$ cat config.mk
export PLATFORM = asap7
export DESIGN_NAME = axis_cmd_arbiter_flat
export DESIGN_NICKNAME = d
export VERILOG_FILES = /design/src/rtl/axis_cmd_arbiter_pkg.sv /design/src/rtl/axis_cmd_arbiter_if.sv /design/src/rtl/axis_cmd_arbiter_rr_pick.sv /design/src/rtl/axis_cmd_arbiter.sv /design/src/flat_wrapper.sv
export SDC_FILE = /design/constraint.sdc
export NUM_CORES = 1
export LEC_CHECK = 0
export BUFFER_PORTS_ARGS = -buffer_cell BUFx2_ASAP7_75t_R
export CORE_ASPECT_RATIO = 0.9
export CORE_MARGIN = 1
export CORE_UTILIZATION = 40
export CORNER = TC
export CTS_BUF_LIST = BUFx8_ASAP7_75t_R
export CTS_CLUSTER_DIAMETER = 10
export DETAILED_ROUTE_END_ITERATION = 10
export GPL_TIMING_DRIVEN = 0
export PLACE_DENSITY_LB_ADDON = 0.05
export SYNTH_ARGS = -nofsm -noshare
export SYNTH_HDL_FRONTEND = slang
export SYNTH_SLANG_ARGS = --single-unit
$ cat constraint.sdc
# times in ps, capacitances in fF
create_clock -name aclk -period 420 [get_ports aclk]
set_clock_uncertainty 10 [all_clocks]
set_input_delay 0 -clock aclk [delete_from_list [all_inputs] [get_ports aclk]]
set_output_delay 0 -clock aclk [all_outputs]
set_load 2 [all_outputs]
$ cat src/rtl/axis_cmd_arbiter_pkg.sv
// Shared types and defaults for the round-robin command arbiter.
// The arbiter shares one serial command sink between several AXI-Stream sources.
package axis_cmd_arbiter_pkg;

  localparam int DEFAULT_NUM_PORTS  = 4;
  localparam int DEFAULT_DATA_WIDTH = 72;
  localparam int DEFAULT_CNTR_WIDTH = 32;
  localparam int DEFAULT_ID_WIDTH   = 2;

  typedef enum logic [1:0] {
    IDLE,
    SEND,
    GAP
  } arb_state_t;

  // Index width for a port count. A lone port still needs one bit.
  function automatic int idx_width(int n);
    return (n > 1) ? $clog2(n) : 1;
  endfunction

endpackage

$ cat src/rtl/axis_cmd_arbiter_if.sv
// Stream bundle between the command sources, the arbiter and the serializer sink.
// The slave modport is the arbiter's view. The master modport is the view of the
// environment that drives the sources and acts as the sink.
interface axis_cmd_arbiter_if
  import axis_cmd_arbiter_pkg::*;
#(
  parameter int NUM_PORTS  = DEFAULT_NUM_PORTS,
  parameter int DATA_WIDTH = DEFAULT_DATA_WIDTH,
  parameter int ID_WIDTH   = DEFAULT_ID_WIDTH
) ();

  logic [NUM_PORTS*DATA_WIDTH-1:0] s_axis_tdata;
  logic [NUM_PORTS-1:0]            s_axis_tvalid;
  logic [NUM_PORTS-1:0]            s_axis_tready;
  logic [DATA_WIDTH-1:0]           m_axis_tdata;
  logic [ID_WIDTH-1:0]             m_axis_tid;
  logic                            m_axis_tvalid;
  logic                            m_axis_tready;

  modport slave (
    input  s_axis_tdata, s_axis_tvalid, m_axis_tready,
    output s_axis_tready, m_axis_tdata, m_axis_tid, m_axis_tvalid
  );

  modport master (
    output s_axis_tdata, s_axis_tvalid, m_axis_tready,
    input  s_axis_tready, m_axis_tdata, m_axis_tid, m_axis_tvalid
  );

endinterface

$ cat src/rtl/axis_cmd_arbiter_rr_pick.sv
// Combinational round-robin priority encoder.
// It returns the first requester at or after ptr, wrapping modulo NUM_PORTS.
module rr_pick #(
  parameter int NUM_PORTS = 4,
  parameter int IDX_W     = 2
) (
  input  logic [NUM_PORTS-1:0] req,
  input  logic [IDX_W-1:0]     ptr,
  output logic [NUM_PORTS-1:0] gnt,
  output logic [IDX_W-1:0]     gnt_idx,
  output logic                 any
);

  logic [IDX_W-1:0] idx;

  always_comb begin
    gnt     = '0;
    gnt_idx = '0;
    any     = 1'b0;
    idx     = '0;
    for (int k = 0; k < NUM_PORTS; k++) begin
      idx = IDX_W'((int'(ptr) + k) % NUM_PORTS);
      if (!any && req[idx]) begin
        any      = 1'b1;
        gnt[idx] = 1'b1;
        gnt_idx  = idx;
      end
    end
  end

endmodule

$ cat src/rtl/axis_cmd_arbiter.sv
// Round-robin arbiter that forwards one command word per grant through a registered output.
// After each output handshake it holds off new grants for a programmable idle gap.
module axis_cmd_arbiter
  import axis_cmd_arbiter_pkg::*;
#(
  parameter int NUM_PORTS  = DEFAULT_NUM_PORTS,
  parameter int DATA_WIDTH = DEFAULT_DATA_WIDTH,
  parameter int CNTR_WIDTH = DEFAULT_CNTR_WIDTH,
  parameter int ID_WIDTH   = DEFAULT_ID_WIDTH
) (
  input  logic                  aclk,
  input  logic                  areset,
  input  logic [CNTR_WIDTH-1:0] cfg_data,
  axis_cmd_arbiter_if.slave     bus,
  output logic                  busy
);

  localparam int IDX_W = idx_width(NUM_PORTS);

  arb_state_t            state, state_next;
  logic [IDX_W-1:0]      ptr, ptr_next, gnt_idx;
  logic [NUM_PORTS-1:0]  gnt;
  logic                  any, accept, handshake;
  logic [CNTR_WIDTH-1:0] gap_cnt;
  logic [DATA_WIDTH-1:0] words [NUM_PORTS];

  for (genvar g = 0; g < NUM_PORTS; g++) begin : g_words
    assign words[g] = bus.s_axis_tdata[g*DATA_WIDTH +: DATA_WIDTH];
  end

  rr_pick #(
    .NUM_PORTS (NUM_PORTS),
    .IDX_W     (IDX_W)
  ) u_pick (
    .req     (bus.s_axis_tvalid),
    .ptr     (ptr),
    .gnt     (gnt),
    .gnt_idx (gnt_idx),
    .any     (any)
  );

  assign ptr_next = (gnt_idx == IDX_W'(NUM_PORTS - 1)) ? '0 : gnt_idx + 1'b1;

  always_ff @(posedge aclk or posedge areset) begin
    if (areset) state <= IDLE;
    else        state <= state_next;
  end

  // Ready is offered only in IDLE and is masked during reset.
  // This keeps sources from handshaking while the arbiter is held.
  always_comb begin
    state_next        = state;
    accept            = 1'b0;
    handshake         = 1'b0;
    bus.s_axis_tready = '0;
    busy              = (state != IDLE);
    case (state)
      IDLE: begin
        if (!areset) bus.s_axis_tready = gnt;
        if (any) begin
          accept     = 1'b1;
          state_next = SEND;
        end
      end
      SEND: begin
        if (bus.m_axis_tready) begin
          handshake  = 1'b1;
          state_next = (cfg_data == '0) ? IDLE : GAP;
        end
      end
      GAP: begin
        if (gap_cnt == CNTR_WIDTH'(1)) state_next = IDLE;
      end
      default: state_next = IDLE;
    endcase
  end

  always_ff @(posedge aclk or posedge areset) begin
    if (areset) begin
      ptr               <= '0;
      gap_cnt           <= '0;
      bus.m_axis_tdata  <= '0;
      bus.m_axis_tid    <= '0;
      bus.m_axis_tvalid <= 1'b0;
    end else begin
      if (accept) begin
        bus.m_axis_tdata  <= words[gnt_idx];
        bus.m_axis_tid    <= ID_WIDTH'(gnt_idx);
        bus.m_axis_tvalid <= 1'b1;
        ptr               <= ptr_next;
      end
      // The gap length is captured at the handshake, so cfg_data may change freely afterwards.
      if (handshake) begin
        bus.m_axis_tvalid <= 1'b0;
        gap_cnt           <= cfg_data;
      end
      if (state == GAP) gap_cnt <= gap_cnt - 1'b1;
    end
  end

endmodule

$ cat src/flat_wrapper.sv
// flat-port wrapper written by rule: the top's interface ports become plain ports
module axis_cmd_arbiter_flat import axis_cmd_arbiter_pkg::*;
#(
  parameter int NUM_PORTS  = DEFAULT_NUM_PORTS,
  parameter int DATA_WIDTH = DEFAULT_DATA_WIDTH,
  parameter int CNTR_WIDTH = DEFAULT_CNTR_WIDTH,
  parameter int ID_WIDTH   = DEFAULT_ID_WIDTH
)
  (aclk, areset, cfg_data, busy, bus_s_axis_tdata, bus_s_axis_tvalid, bus_m_axis_tready, bus_s_axis_tready, bus_m_axis_tdata, bus_m_axis_tid, bus_m_axis_tvalid);
  axis_cmd_arbiter_if #(.NUM_PORTS(NUM_PORTS), .DATA_WIDTH(DATA_WIDTH), .ID_WIDTH(ID_WIDTH)) bus_i ();
  input  logic aclk;
  input  logic areset;
  input  logic [CNTR_WIDTH-1:0] cfg_data;
  output logic busy;
  input wire logic [$bits(bus_i.s_axis_tdata)-1:0] bus_s_axis_tdata;
  input wire logic [$bits(bus_i.s_axis_tvalid)-1:0] bus_s_axis_tvalid;
  input wire logic [$bits(bus_i.m_axis_tready)-1:0] bus_m_axis_tready;
  output wire logic [$bits(bus_i.s_axis_tready)-1:0] bus_s_axis_tready;
  output wire logic [$bits(bus_i.m_axis_tdata)-1:0] bus_m_axis_tdata;
  output wire logic [$bits(bus_i.m_axis_tid)-1:0] bus_m_axis_tid;
  output wire logic [$bits(bus_i.m_axis_tvalid)-1:0] bus_m_axis_tvalid;
  assign bus_i.s_axis_tdata = bus_s_axis_tdata;
  assign bus_i.s_axis_tvalid = bus_s_axis_tvalid;
  assign bus_i.m_axis_tready = bus_m_axis_tready;
  assign bus_s_axis_tready = bus_i.s_axis_tready;
  assign bus_m_axis_tdata = bus_i.m_axis_tdata;
  assign bus_m_axis_tid = bus_i.m_axis_tid;
  assign bus_m_axis_tvalid = bus_i.m_axis_tvalid;
  axis_cmd_arbiter #(.NUM_PORTS(NUM_PORTS), .DATA_WIDTH(DATA_WIDTH), .CNTR_WIDTH(CNTR_WIDTH), .ID_WIDTH(ID_WIDTH)) u_core (.aclk(aclk), .areset(areset), .cfg_data(cfg_data), .bus(bus_i), .busy(busy));
endmodule
==> impl_metrics.xml, run 1 <==
<?xml version="1.0" encoding="UTF-8"?>
<metrics>
  <group name="cells_and_area">
    <metric name="stdcell_count" unit="">1942</metric>
    <metric name="area_growth" unit="%">45.8</metric>
    <metric name="diodes" unit="">0</metric>
    <metric name="drive_gt1_share" unit="%">61.1</metric>
    <metric name="layout_common_cells" unit="">746 x BUFx2_ASAP7_75t_R, 290 x OA211x2_ASAP7_75t_R, 111 x DFFASRHQNx1_ASAP7_75t_R, 111 x TIEHIx1_ASAP7_75t_R, 100 x AO21x1_ASAP7_75t_R</metric>
    <metric name="final_nets" unit="">2138</metric>
    <metric name="layout_commonest_cell" unit="">BUFx2_ASAP7_75t_R</metric>
    <metric name="multi_input_comb_area" unit="µm²">73.7</metric>
    <metric name="final.fill_count" unit="">1980</metric>
    <metric name="post-route-util" unit="%">59.0</metric>
    <metric name="layout.area.seq" unit="µm²">42.1</metric>
  </group>
  <group name="timing">
    <metric name="timing.final.setup_violations" unit="">0</metric>
    <metric name="tightest_slew" unit="ps">142</metric>
    <metric name="maxSlewHeadroom" unit="%">55.7</metric>
    <metric name="final_period_minus_worst_setup_slack" unit="ps">387</metric>
    <metric name="final_max_slew_viol_count" unit="">0</metric>
    <metric name="period_share" unit="%">92.0</metric>
    <metric name="timing.hold.ws" unit="ps">3.50</metric>
    <metric name="fmax" unit="GHz">2.59</metric>
    <metric name="hold_viol" unit="">0</metric>
    <metric name="rsz0062_at_grt" unit="">no</metric>
  </group>
  <group name="detailed_routing">
    <metric name="drt_wl_total" unit="mm">4.74</metric>
    <metric name="drt_drc_violations_left" unit="">0</metric>
    <metric name="routed_via_density" unit="">7.46</metric>
    <metric name="route.vias.total" unit="">14500</metric>
    <metric name="antenna_left" unit="">0</metric>
    <metric name="detailedRoute.firstIterationViolations" unit="">358</metric>
    <metric name="firstDrtPassIters" unit="">5</metric>
    <metric name="wire_per_inst" unit="µm">2.44</metric>
  </group>
  <group name="logic_synthesis">
    <metric name="post_synth_design_cell_area" unit="µm²">131</metric>
    <metric name="yosys_warnings" unit="">1</metric>
    <metric name="syn-mean-instance-area" unit="µm²">0.127</metric>
    <metric name="synth.lib_cells_used.distinct" unit="">31</metric>
    <metric name="postSynthRegisterBits" unit="">111</metric>
    <metric name="number_of_standard_cells_after_synthesis" unit="">1033</metric>
    <metric name="part_of_the_yosys_area_used_for_sequential_elements" unit="%">32.2</metric>
  </group>
  <group name="setup_path">
    <metric name="crit_path_top_delay_cell" unit="">AOI221x1_ASAP7_75t_R</metric>
    <metric name="crit_type" unit="">flip-flop to output port</metric>
    <metric name="timing.rr.start" unit="">u_core.ptr[0]$_DFFE_PP0P_</metric>
    <metric name="r2r_setup_slack" unit="ps">49</metric>
    <metric name="worst-path-max-fanout" unit="">10</metric>
    <metric name="cp_common_cell" unit="">BUFx6f_ASAP7_75t_R</metric>
    <metric name="setup.worst_path.start_class" unit="">flip-flop</metric>
    <metric name="path_cells" unit="">BUFx6f -&gt; AOI221x1 -&gt; OA21x2 -&gt; BUFx6f -&gt; BUFx6f -&gt; AND3x1 -&gt; BUFx2</metric>
    <metric name="worst-endpoint-arrival" unit="ps">377</metric>
    <metric name="critical_path.reg2reg.endpoint" unit="">u_core.bus.m_axis_tdata[22]$_DFFE_PP0P_</metric>
    <metric name="cp_slowest_stage_delay" unit="ps">68</metric>
    <metric name="worst_ep_required_time" unit="ps">410</metric>
    <metric name="cp-end-kind" unit="">output port</metric>
    <metric name="rr_worst_depth" unit="">8</metric>
  </group>
  <group name="floorplanning">
    <metric name="io-pin-count" unit="">407</metric>
    <metric name="chipWidth" unit="µm">21.1</metric>
    <metric name="initial_core_util" unit="%">40.5</metric>
    <metric name="die-height" unit="µm">19.2</metric>
    <metric name="placementRows" unit="">63</metric>
    <metric name="die_footprint" unit="µm²">404</metric>
    <metric name="design.core.area" unit="µm²">323</metric>
  </group>
  <group name="place">
    <metric name="io_buffer_count" unit="">405</metric>
    <metric name="place.detailed.hpwl" unit="mm">3.60</metric>
    <metric name="place.detailed.instances" unit="">1676</metric>
    <metric name="routability_congestion" unit="">0.570</metric>
  </group>
  <group name="global_route">
    <metric name="grt_first_pass_wirelength" unit="mm">7.01</metric>
    <metric name="grt_pass1_vias" unit="">13500</metric>
    <metric name="global_route.overflow_total" unit="">0</metric>
    <metric name="track_usage" unit="%">13.8</metric>
    <metric name="grt_max_degree" unit="">47</metric>
  </group>
  <group name="min_path">
    <metric name="min_delay_worst_endpoint" unit="">u_core.bus.m_axis_tdata[52]$_DFFE_PP0P_</metric>
    <metric name="tightest_hold_check_type" unit="">input port to flip-flop</metric>
    <metric name="worstHoldPathCells" unit="">4</metric>
    <metric name="timing.hold.worst.start" unit="">bus_s_axis_tdata[52]</metric>
  </group>
  <group name="power">
    <metric name="net_switching_component_of_the_power" unit="W">0.00113</metric>
    <metric name="combinationalPowerShare" unit="%">66.9</metric>
    <metric name="seq_power_share" unit="%">25.2</metric>
    <metric name="power.clock.fraction" unit="%">7.9</metric>
    <metric name="power.switching_fraction" unit="%">42.1</metric>
    <metric name="p_int" unit="W">0.00156</metric>
    <metric name="ir_drop" unit="mV">4.59</metric>
    <metric name="power_leakage" unit="nW">144</metric>
    <metric name="power_density_over_cell_area" unit="nW/µm²">14100</metric>
  </group>
  <group name="clock_tree">
    <metric name="cts_tree" unit="">built</metric>
    <metric name="clockBufferDepth" unit="">2</metric>
    <metric name="cts-htree-levels" unit="">3</metric>
    <metric name="insertion_delay" unit="ps">61</metric>
    <metric name="cts_made_buffers" unit="">9</metric>
    <metric name="path_clk_slew" unit="ps">23</metric>
    <metric name="clock-root-buffer" unit="">BUFx8_ASAP7_75t_R</metric>
    <metric name="clock_sinks" unit="">111</metric>
    <metric name="cts_repair_resize_count" unit="">0</metric>
  </group>
  <group name="flow_run">
    <metric name="cap_viol_max_count" unit="">0</metric>
  </group>
  <group name="run_status">
    <metric name="outcome" unit="">finished clean</metric>
  </group>
</metrics>
registers in the layout, indices dropped and copies added, names as in the netlist:
register                  cells
u_core.gap_cnt               32
u_core.bus.m_axis_tdata      72
u_core.ptr                    2
u_core.state                  2
u_core.bus.m_axis_tid         2
u_core.bus.m_axis_tvalid      1
power by group through the flow:
stage | clock [W] | sequential (W) | combinational (W)
after floorplan | 0 | 0.000669 | 0.00135
after global placement | 0 | 0.000688 | 0.00170
after detailed placement | 0 | 0.000684 | 0.00171
after CTS | 0.000215 | 0.000677 | 0.00180
after global routing | 0.000224 | 0.000689 | 0.00188
final | 0.000213 | 0.000679 | 0.00180
logic make-up (layout without fill, tap and decap cells):
family                 after synthesis  in the layout  share of synthesized area [%]
other                                1            111                         0.0334
flip-flops                         111            111                           32.2
buffers and inverters              227            900                           11.5
AO/OA/AOI/OAI                      452            452                           38.6
AND/OR/NAND/NOR                    241            241                           17.6
XOR/XNOR                             1              1                          0.123
per-layer routing:
metal	wire (µm)	global-route usage, %	vias to the layer above
M1	-	-	5371
M2	1690	31.5	7666
M3	2060	25.3	1176
M4	659	5.89	266
M5	327	5.74	0
M6	0	0	0
M7	0	0	-
synthesized netlist by cell type:
| cell type | number | share of area (%) |
|---|---|---|
| NAND3x1_ASAP7_75t_R | 2 | 0.25 |
| AO221x1_ASAP7_75t_R | 19 | 2.1 |
| BUFx3_ASAP7_75t_R | 18 | 1.2 |
| TIEHIx1_ASAP7_75t_R | 1 | 0.033 |
| AND4x1_ASAP7_75t_R | 11 | 0.86 |
| BUFx2_ASAP7_75t_R | 92 | 5.1 |
| AND3x1_ASAP7_75t_R | 25 | 1.7 |
| AO22x1_ASAP7_75t_R | 2 | 0.20 |
| OR2x2_ASAP7_75t_R | 2 | 0.13 |
| AO21x1_ASAP7_75t_R | 100 | 6.7 |
| OR3x1_ASAP7_75t_R | 5 | 0.33 |
| BUFx4f_ASAP7_75t_R | 2 | 0.18 |
| DFFASRHQNx1_ASAP7_75t_R | 111 | 32 |
| INVx1_ASAP7_75t_R | 99 | 3.3 |
| OA21x2_ASAP7_75t_R | 5 | 0.39 |
| AND5x1_ASAP7_75t_R | 8 | 0.71 |
| OR4x1_ASAP7_75t_R | 78 | 6.1 |
| OR5x1_ASAP7_75t_R | 4 | 0.36 |
| INVx2_ASAP7_75t_R | 2 | 0.089 |
| AOI221x1_ASAP7_75t_R | 2 | 0.31 |
| NOR3x1_ASAP7_75t_R | 2 | 0.25 |
| OAI21x1_ASAP7_75t_R | 13 | 1.2 |
| BUFx6f_ASAP7_75t_R | 14 | 1.6 |
| NAND2x1_ASAP7_75t_R | 89 | 5.9 |
| AOI21x1_ASAP7_75t_R | 11 | 0.98 |
| XNOR2x2_ASAP7_75t_R | 1 | 0.12 |
| AND2x2_ASAP7_75t_R | 10 | 0.67 |
| AO32x1_ASAP7_75t_R | 8 | 0.71 |
| AOI22x1_ASAP7_75t_R | 2 | 0.22 |
| NOR2x1_ASAP7_75t_R | 5 | 0.33 |
| OA211x2_ASAP7_75t_R | 290 | 26 |
worst max-delay path, delay by kind of cell, from the launching register on:
family,cells,cell delay [ps]
simple gates,1,26
compound gates,2,119
flops,1,62
buf+inv,4,99
layout make-up:
cell class | count | area share [%]
Tie cell | 111 | 2.54
Inverter | 101 | 2.35
Sequential cell | 111 | 22.1
Multi-Input combinational cell | 694 | 38.6
Buffer | 126 | 5.53
Tap cell | 126 | 1.93
Timing Repair Buffer | 657 | 25.5
Clock inverter | 7 | 0.627
Clock buffer | 9 | 0.825
per-stage QoR:
step / total power, W / setup WS [ps] / cell area [µm²] / TNS (ps)
final: 0.00269 / 33.5 / 191 / 0
after CTS: 0.00269 / 35.0 / 191 / 0
after global routing: 0.00279 / 22.3 / 191 / 0
after detailed placement: 0.00240 / 42.6 / 170 / 0
after floorplan: 0.00202 / 97.6 / 136 / 0
after global placement: 0.00239 / -15.8 / 169 / -1072
what timing repair did:
| action | 4_1_cts | 5_1_grt |
|---|---|---|
| hold buffers | 249 | 0 |
| setup buffers | 1 | 0 |
| endpoints found under the setup margin | 2 | 0 |
| hold endpoints to repair | 130 | 0 |
worst max path at each step:
| stage | start | end | slack [ps] |
|---|---|---|---|
| after floorplan | u_core.ptr[1]$_DFFE_PP0P_ | u_core.bus.m_axis_tdata[7]$_DFFE_PP0P_ | 98 |
| after global placement | areset | u_core.gap_cnt[24]$_DFFE_PP0P_ | -16 |
| after detailed placement | u_core.ptr[1]$_DFFE_PP0P_ | u_core.bus.m_axis_tdata[25]$_DFFE_PP0P_ | 43 |
| after CTS | u_core.ptr[0]$_DFFE_PP0P_ | bus_s_axis_tready[1] | 35 |
| after global routing | u_core.ptr[0]$_DFFE_PP0P_ | bus_s_axis_tready[3] | 22 |
| final | u_core.ptr[0]$_DFFE_PP0P_ | bus_s_axis_tready[1] | 33 |
No activity file was read; power rests on OpenSTA's default activity.
==> inputs of run 2 (changes only) <==
CTS_BUF_LIST = default   (was BUFx8_ASAP7_75t_R)
==> run 2 against run 1 <==
  * Sequential power about the same
  * Die area did not move
  * Largest cell class unchanged
  * Final cell count is 9.2% higher
==> impl_metrics.xml, run 2 (same netlist as run 1, synthesis figures left out) <==
<?xml version="1.0" encoding="UTF-8"?>
<metrics>
  <group name="timing">
    <metric name="timing.final.setup_violations" unit="">0</metric>
    <metric name="hold_viol" unit="">0</metric>
    <metric name="fin_setup_tns" unit="ps">0</metric>
    <metric name="final_period_minus_worst_setup_slack" unit="ps">405</metric>
    <metric name="period_share" unit="%">96.3</metric>
    <metric name="final_max_slew_viol_count" unit="">0</metric>
    <metric name="maxSlewHeadroom" unit="%">54.7</metric>
    <metric name="timing.hold.ws" unit="ps">3.13</metric>
    <metric name="rsz0062_at_grt" unit="">no</metric>
    <metric name="tightest_slew" unit="ps">145</metric>
    <metric name="fmax" unit="GHz">2.47</metric>
  </group>
  <group name="clock_tree">
    <metric name="clock_sinks" unit="">111</metric>
    <metric name="cts_repair_resize_count" unit="">0</metric>
    <metric name="cts_made_buffers" unit="">9</metric>
    <metric name="cts_tree" unit="">built</metric>
    <metric name="clock-root-buffer" unit="">BUFx4_ASAP7_75t_R</metric>
    <metric name="path_clk_slew" unit="ps">36</metric>
    <metric name="insertion_delay" unit="ps">73</metric>
    <metric name="clockBufferDepth" unit="">2</metric>
    <metric name="cts-htree-levels" unit="">3</metric>
  </group>
  <group name="setup_path">
    <metric name="crit_path_top_delay_cell" unit="">AOI221x1_ASAP7_75t_R</metric>
    <metric name="worst-path-max-fanout" unit="">10</metric>
    <metric name="worst-endpoint-arrival" unit="ps">395</metric>
    <metric name="cp-end-kind" unit="">output port</metric>
    <metric name="crit_type" unit="">flip-flop to output port</metric>
    <metric name="cp_common_cell" unit="">BUFx6f_ASAP7_75t_R</metric>
    <metric name="cp_slowest_stage_delay" unit="ps">71</metric>
    <metric name="setup.worst_path.start_class" unit="">flip-flop</metric>
    <metric name="path_cells" unit="">BUFx6f -&gt; AOI221x1 -&gt; OA21x2 -&gt; BUFx6f -&gt; BUFx6f -&gt; AND3x1 -&gt; BUFx2</metric>
    <metric name="worst_ep_required_time" unit="ps">410</metric>
  </group>
  <group name="min_path">
    <metric name="tightest_hold_check_type" unit="">input port to flip-flop</metric>
  </group>
  <group name="cells_and_area">
    <metric name="layout_common_cells" unit="">924 x BUFx2_ASAP7_75t_R, 290 x OA211x2_ASAP7_75t_R, 111 x DFFASRHQNx1_ASAP7_75t_R, 111 x TIEHIx1_ASAP7_75t_R, 100 x AO21x1_ASAP7_75t_R</metric>
    <metric name="final_nets" unit="">2316</metric>
    <metric name="fin_area" unit="µm²">203</metric>
    <metric name="flip_flop_count_of_the_largest_register_all_copies_and_words_added" unit="">72</metric>
    <metric name="layout_commonest_cell" unit="">BUFx2_ASAP7_75t_R</metric>
    <metric name="largest_register" unit="">u_core.bus.m_axis_tdata</metric>
    <metric name="diodes" unit="">0</metric>
    <metric name="reg.largest.list" unit="">u_core.bus.m_axis_tdata x72, u_core.gap_cnt x32</metric>
    <metric name="stdcell_count" unit="">2120</metric>
    <metric name="final.fill_count" unit="">2030</metric>
    <metric name="multi_input_comb_area" unit="µm²">73.7</metric>
    <metric name="area_growth" unit="%">55.2</metric>
    <metric name="drive_gt1_share" unit="%">64.6</metric>
    <metric name="layout.area.seq" unit="µm²">42.1</metric>
  </group>
  <group name="detailed_routing">
    <metric name="drt_wl_total" unit="mm">4.91</metric>
    <metric name="firstDrtPassIters" unit="">5</metric>
    <metric name="wl_m3" unit="mm">2.20</metric>
    <metric name="route.top_layer_used" unit="">M5</metric>
    <metric name="wire_per_inst" unit="µm">2.32</metric>
    <metric name="route.layer.m2.wl" unit="mm">1.70</metric>
    <metric name="detailedRoute.firstIterationViolations" unit="">370</metric>
    <metric name="m4_wirelength_from_detailed_routing" unit="µm">684</metric>
    <metric name="routed_via_density" unit="">7.26</metric>
    <metric name="route.vias.total" unit="">15400</metric>
    <metric name="drt_drc_violations_left" unit="">0</metric>
    <metric name="antenna_left" unit="">0</metric>
  </group>
  <group name="floorplanning">
    <metric name="die-height" unit="µm">19.2</metric>
    <metric name="initial_core_util" unit="%">40.5</metric>
    <metric name="design.core.area" unit="µm²">323</metric>
    <metric name="placementRows" unit="">63</metric>
    <metric name="die_footprint" unit="µm²">404</metric>
    <metric name="chipWidth" unit="µm">21.1</metric>
    <metric name="io-pin-count" unit="">407</metric>
  </group>
  <group name="power">
    <metric name="power_leakage" unit="nW">155</metric>
    <metric name="power_density_over_cell_area" unit="nW/µm²">14500</metric>
    <metric name="power_total" unit="W">0.00295</metric>
    <metric name="ir_drop" unit="mV">5.30</metric>
  </group>
  <group name="global_route">
    <metric name="grt_pass1_vias" unit="">14000</metric>
    <metric name="grt_max_degree" unit="">47</metric>
    <metric name="track_usage" unit="%">14.0</metric>
    <metric name="global_route.overflow_total" unit="">0</metric>
    <metric name="grt_first_pass_wirelength" unit="mm">7.14</metric>
  </group>
  <group name="run_status">
    <metric name="outcome" unit="">finished clean</metric>
  </group>
  <group name="place">
    <metric name="routability_congestion" unit="">0.570</metric>
    <metric name="place.detailed.instances" unit="">1676</metric>
    <metric name="post_dp_cell_area" unit="µm²">170</metric>
    <metric name="place.detailed.hpwl" unit="mm">3.60</metric>
    <metric name="io_buffer_count" unit="">405</metric>
  </group>
  <group name="flow_run">
    <metric name="cap_viol_max_count" unit="">0</metric>
  </group>
</metrics>
[run 2: per-stage QoR]
stage	worst slack, ps	utilization [%]
after CTS	18.1	60.9
after global routing	4.52	62.8
after global placement	-15.8	52.2
after detailed placement	42.6	52.5
final	15.4	62.8
after floorplan	97.6	-
[run 2: path summary, 6_finish.rpt]
path	startpoint	endpoint	slack, ps	depth (start not counted)
worst max-delay path	u_core.ptr[0]$_DFFE_PP0P_	bus_s_axis_tready[1]	15	7
worst min-delay path	cfg_data[23]	u_core.gap_cnt[23]$_DFFE_PP0P_	3	7
worst max register to register	u_core.ptr[1]$_DFFE_PP0P_	u_core.bus.m_axis_tdata[26]$_DFFE_PP0P_	28	11
worst min register to register	u_core.bus.m_axis_tvalid$_DFFE_PP0P_	u_core.bus.m_axis_tvalid$_DFFE_PP0P_	61	2
max in group asynchronous	areset	u_core.bus.m_axis_tid[1]$_DFFE_PP0P_	325	7
min in group asynchronous	areset	u_core.bus.m_axis_tdata[65]$_DFFE_PP0P_	14	7
[run 2: power breakdown]
part / leakage [nW] / internal, W / switching [W] / total [W]
Clock: 2.06 / 0.0000510 / 0.000126 / 0.000177
Sequential: 20.1 / 0.000551 / 0.000127 / 0.000677
Combinational: 133 / 0.00114 / 0.000954 / 0.00209
Total: 155 / 0.00174 / 0.00121 / 0.00295
[run 2: cell type report]
type,count,area share [%]
repair buffers,835,30.3
tie cells,111,2.39
well taps,126,1.81
clock inverters,7,0.589
multi-input cells,694,36.3
inverters,101,2.20
clock buffers,9,0.452
flip-flops and latches,111,20.7
plain buffers,126,5.20
[run 2: worst max-delay path, delay by kind of cell, from the launching register on]
| kind | cells | cell delay, ps |
|---|---|---|
| AO/OA/AOI/OAI | 2 | 122 |
| flip-flops | 1 | 66 |
| AND/OR/NAND/NOR | 1 | 26 |
| buffers and inverters | 4 | 99 |
[run 2: what timing repair did]
item | 4_1_cts | 5_1_grt
setup buffers | 1 | 0
hold buffers | 342 | 85
endpoints found under the setup margin | 2 | 0
hold endpoints to repair | 217 | 37
[run 2: metal layers]
metal / vias to the layer above / track usage, %
M3: 1268 / 26.1
M5: 0 / 5.76
M6: 0 / 0
M1: 5727 / -
M4: 275 / 6.08
M7: - / 0
M2: 8125 / 31.4
==> inputs of run 3 (changes only) <==
SKIP_CTS_REPAIR_TIMING = 1   (was default)
SLEW_MARGIN = 20   (was default)
SYNTH_HIERARCHICAL = 1   (was default)
SYNTH_MINIMUM_KEEP_SIZE = 0   (was default)
==> run 3 against run 2 <==
  * The run now ends with negative hold slack unresolved
  * Setup slack worse by 0.76 ps
  * Combinational power is 25% lower
  * Utilization is 0.36 points lower
  * Maximum frequency shrank 0.19%
  * Highest routed layer unchanged
==> impl_metrics.xml, run 3 <==
<?xml version="1.0" encoding="UTF-8"?>
<metrics>
  <group name="run_status">
    <metric name="outcome" unit="">complete, but fails checks</metric>
    <metric name="violations" unit="">negative hold slack</metric>
  </group>
  <group name="global_route">
    <metric name="grt_pass1_vias" unit="">10800</metric>
    <metric name="track_usage" unit="%">12.2</metric>
    <metric name="grt_max_degree" unit="">47</metric>
    <metric name="grt_first_pass_wirelength" unit="mm">5.75</metric>
    <metric name="global_route.overflow_total" unit="">0</metric>
  </group>
  <group name="logic_synthesis">
    <metric name="synth_top_flop_cell" unit="">DFFASRHQNx1_ASAP7_75t_R</metric>
    <metric name="yosys.area.top_type_share" unit="%">35.1</metric>
    <metric name="number_of_standard_cells_after_synthesis" unit="">975</metric>
    <metric name="synth.lib_cells_used.distinct" unit="">42</metric>
    <metric name="postSynthRegisterBits" unit="">111</metric>
    <metric name="yosys_warnings" unit="">34</metric>
    <metric name="syn-mean-instance-area" unit="µm²">0.123</metric>
    <metric name="part_of_the_yosys_area_used_for_sequential_elements" unit="%">35.1</metric>
    <metric name="post_synth_design_cell_area" unit="µm²">120</metric>
    <metric name="ys_top_cells_by_area" unit="">DFFASRHQNx1_ASAP7_75t_R 35%, AO21x1_ASAP7_75t_R 15%, AND2x2_ASAP7_75t_R 12%</metric>
    <metric name="netlist_top_cells_count" unit="">203 x AO21x1_ASAP7_75t_R, 160 x AND2x2_ASAP7_75t_R, 112 x INVx1_ASAP7_75t_R</metric>
    <metric name="synthDominantAreaCellType" unit="">DFFASRHQNx1_ASAP7_75t_R</metric>
    <metric name="yosysMostFrequentCell" unit="">AO21x1_ASAP7_75t_R</metric>
    <metric name="synth_async_sr_flop_share" unit="%">100</metric>
  </group>
  <group name="setup_path">
    <metric name="cp-end-kind" unit="">flip-flop</metric>
    <metric name="worst-endpoint-arrival" unit="ps">445</metric>
    <metric name="worst-path-max-fanout" unit="">10</metric>
    <metric name="worst_ep_required_time" unit="ps">460</metric>
    <metric name="crit_type" unit="">flip-flop to flip-flop</metric>
    <metric name="timing.rr.start" unit="">u_core/ptr[1]$_DFFE_PP0P_</metric>
    <metric name="rr_worst_depth" unit="">13</metric>
    <metric name="r2r_setup_slack" unit="ps">15</metric>
    <metric name="critical_path.reg2reg.endpoint" unit="">u_core/bus.m_axis_tdata[55]$_DFFE_PP0P_</metric>
    <metric name="setup.worst_path.start_class" unit="">flip-flop</metric>
  </group>
  <group name="min_path">
    <metric name="tightest_hold_check_type" unit="">input port to flip-flop</metric>
    <metric name="worstHoldPathCells" unit="">4</metric>
    <metric name="min_delay_worst_endpoint" unit="">u_core/bus.m_axis_tdata[35]$_DFFE_PP0P_</metric>
    <metric name="timing.hold.worst.start" unit="">bus_s_axis_tdata[179]</metric>
  </group>
  <group name="place">
    <metric name="worst_setup_slack_post_dpl" unit="ps">6.61</metric>
    <metric name="place.detailed.instances" unit="">1611</metric>
    <metric name="io_buffer_count" unit="">404</metric>
    <metric name="place.detailed.hpwl" unit="mm">3.12</metric>
    <metric name="routability_congestion" unit="">0.583</metric>
  </group>
  <group name="detailed_routing">
    <metric name="detailedRoute.firstIterationViolations" unit="">376</metric>
    <metric name="antenna_left" unit="">0</metric>
    <metric name="wl_m3" unit="mm">1.85</metric>
    <metric name="drt_wl_total" unit="mm">4.12</metric>
    <metric name="drt_drc_violations_left" unit="">0</metric>
    <metric name="firstDrtPassIters" unit="">4</metric>
    <metric name="route.layer.m2.wl" unit="mm">1.44</metric>
    <metric name="m4_wirelength_from_detailed_routing" unit="µm">564</metric>
    <metric name="wire_per_inst" unit="µm">2.11</metric>
    <metric name="route.vias.total" unit="">12900</metric>
    <metric name="routed_via_density" unit="">6.62</metric>
  </group>
  <group name="cells_and_area">
    <metric name="layout_commonest_cell" unit="">BUFx2_ASAP7_75t_R</metric>
    <metric name="largest_register" unit="">u_core/bus.m_axis_tdata</metric>
    <metric name="diodes" unit="">0</metric>
    <metric name="reg.largest.list" unit="">u_core/bus.m_axis_tdata x72, u_core/gap_cnt x32</metric>
    <metric name="final_nets" unit="">2156</metric>
    <metric name="stdcell_count" unit="">1954</metric>
    <metric name="flip_flop_count_of_the_largest_register_all_copies_and_words_added" unit="">72</metric>
    <metric name="layout_common_cells" unit="">795 x BUFx2_ASAP7_75t_R, 203 x AO21x1_ASAP7_75t_R, 160 x AND2x2_ASAP7_75t_R</metric>
    <metric name="multi_input_comb_area" unit="µm²">66.0</metric>
    <metric name="final.fill_count" unit="">1770</metric>
    <metric name="layout.area.seq" unit="µm²">42.1</metric>
    <metric name="area_growth" unit="%">53.6</metric>
    <metric name="drive_gt1_share" unit="%">59.9</metric>
  </group>
  <group name="clock_tree">
    <metric name="clock-root-buffer" unit="">BUFx4_ASAP7_75t_R</metric>
    <metric name="cts_tree" unit="">built</metric>
    <metric name="clockBufferDepth" unit="">2</metric>
    <metric name="clock_sinks" unit="">111</metric>
    <metric name="path_clk_slew" unit="ps">33</metric>
    <metric name="insertion_delay" unit="ps">71</metric>
    <metric name="cts-htree-levels" unit="">3</metric>
    <metric name="cts_made_buffers" unit="">9</metric>
  </group>
  <group name="power">
    <metric name="power_total" unit="W">0.00237</metric>
    <metric name="ir_drop" unit="mV">3.68</metric>
    <metric name="power_leakage" unit="nW">141</metric>
    <metric name="power_density_over_cell_area" unit="nW/µm²">12800</metric>
  </group>
  <group name="timing">
    <metric name="period_share" unit="%">96.5</metric>
    <metric name="hold_viol" unit="">73</metric>
    <metric name="maxSlewHeadroom" unit="%">48.5</metric>
    <metric name="timing.final.setup_violations" unit="">0</metric>
    <metric name="final_max_slew_viol_count" unit="">0</metric>
    <metric name="final_period_minus_worst_setup_slack" unit="ps">405</metric>
    <metric name="timing.hold.ws" unit="ps">-27.9</metric>
    <metric name="layout_setup_ws" unit="ps">14.6</metric>
    <metric name="rsz0062_at_grt" unit="">no</metric>
    <metric name="fmax" unit="GHz">2.47</metric>
    <metric name="tightest_slew" unit="ps">165</metric>
  </group>
  <group name="floorplanning">
    <metric name="chipWidth" unit="µm">20.2</metric>
    <metric name="design.core.area" unit="µm²">295</metric>
    <metric name="placementRows" unit="">60</metric>
    <metric name="die-height" unit="µm">18.4</metric>
    <metric name="io-pin-count" unit="">407</metric>
    <metric name="initial_core_util" unit="%">40.7</metric>
    <metric name="die_footprint" unit="µm²">373</metric>
  </group>
  <group name="flow_run">
    <metric name="cap_viol_max_count" unit="">0</metric>
  </group>
</metrics>
run 3: cell count changes in the layout (fill, tap and decap cells not counted), moves of 13 or more:
| cell | previous run | this run |
|---|---|---|
| AND2x2_ASAP7_75t_R | 10 | 160 |
| NAND2x1_ASAP7_75t_R | 89 | 10 |
| INVx1_ASAP7_75t_R | 98 | 111 |
| OA211x2_ASAP7_75t_R | 290 | 45 |
| OR4x1_ASAP7_75t_R | 78 | 6 |
| AO221x1_ASAP7_75t_R | 19 | 45 |
| BUFx2_ASAP7_75t_R | 924 | 795 |
| AO21x1_ASAP7_75t_R | 100 | 203 |
| AND3x1_ASAP7_75t_R | 25 | 53 |
| OR2x2_ASAP7_75t_R | 2 | 38 |
run 3: final cells by class:
class                      instances  share of cell area, %
tap                              120                   1.90
clock buffer                      15                  0.934
inverter                         115                   2.86
clock inverter                     1                 0.0554
tie                              111                   2.64
sequential                       111                   22.9
buffer                            78                   3.57
timing repair buffer             733                   29.4
multi-input combinational        670                   35.8
run 3: worst max-delay path by stage:
stage                                          from  slack [ps]                                      end
after floorplan           u_core/ptr[1]$_DFFE_PP0P_          53  u_core/bus.m_axis_tdata[23]$_DFFE_PP0P_
after global placement                       areset          -4  u_core/bus.m_axis_tdata[28]$_DFFE_PP0P_
after detailed placement  u_core/ptr[1]$_DFFE_PP0P_           7  u_core/bus.m_axis_tdata[23]$_DFFE_PP0P_
after CTS                 u_core/ptr[1]$_DFFE_PP0P_         0.9  u_core/bus.m_axis_tdata[23]$_DFFE_PP0P_
after global routing      u_core/ptr[1]$_DFFE_PP0P_           1  u_core/bus.m_axis_tdata[23]$_DFFE_PP0P_
final                     u_core/ptr[1]$_DFFE_PP0P_          15  u_core/bus.m_axis_tdata[55]$_DFFE_PP0P_
run 3: stage by stage:
step / util, % / cell area, µm² / TNS [ps]
2_1_floorplan: - / 125 / 0
3_3_place_gp: 53.5 / 158 / -82.2
3_5_place_dp: 53.7 / 158 / 0
4_1_cts: 54.4 / 160 / 0
5_1_grt: 62.5 / 184 / 0
6_report: 62.5 / 184 / 0
run 3: layer usage:
| metal | GRT usage, % | part of all wire [%] | vias up |
|---|---|---|---|
| M7 | 0 | 0 | - |
| M6 | 0 | 0 | 0 |
| M5 | 5.42 | 6.5 | 0 |
| M4 | 6.52 | 14 | 244 |
| M3 | 21.8 | 45 | 1037 |
| M2 | 27.1 | 35 | 6646 |
| M1 | - | - | 5008 |
run 3: worst max-delay path, cell delays in order (launching register included):
cell	delay, ps
DFFASRHQNx1_ASAP7_75t_R	60
INVx1_ASAP7_75t_R	18
BUFx12f_ASAP7_75t_R	25
INVx8_ASAP7_75t_R	10
NAND2x2_ASAP7_75t_R	9
AO21x1_ASAP7_75t_R	19
OA211x2_ASAP7_75t_R	43
BUFx6f_ASAP7_75t_R	25
INVx4_ASAP7_75t_R	15
BUFx3_ASAP7_75t_R	31
BUFx2_ASAP7_75t_R	39
AO21x1_ASAP7_75t_R	24
AND3x1_ASAP7_75t_R	24
AO221x1_ASAP7_75t_R	22
run 3: power by group:
group / leakage (nW) / total (W) / internal [W] / switching (W)
Clock: 2.26 / 0.000181 / 0.0000753 / 0.000106
Combinational: 120 / 0.00157 / 0.000817 / 0.000755
Sequential: 19.0 / 0.000613 / 0.000525 / 0.0000875
Total: 141 / 0.00237 / 0.00142 / 0.000948
run 3: logic make-up (layout without fill, tap and decap cells):
logic type / after synthesis / after routing / share of synthesized area, %
and+or+nand+nor: 317 / 317 / 24.3
AOI/OAI and AO/OA: 352 / 352 / 30.6
xor gates and xnor gates: 1 / 1 / 0.134
buffers and inverters: 193 / 942 / 9.82
other: 1 / 111 / 0.0365
DFF: 111 / 111 / 35.1
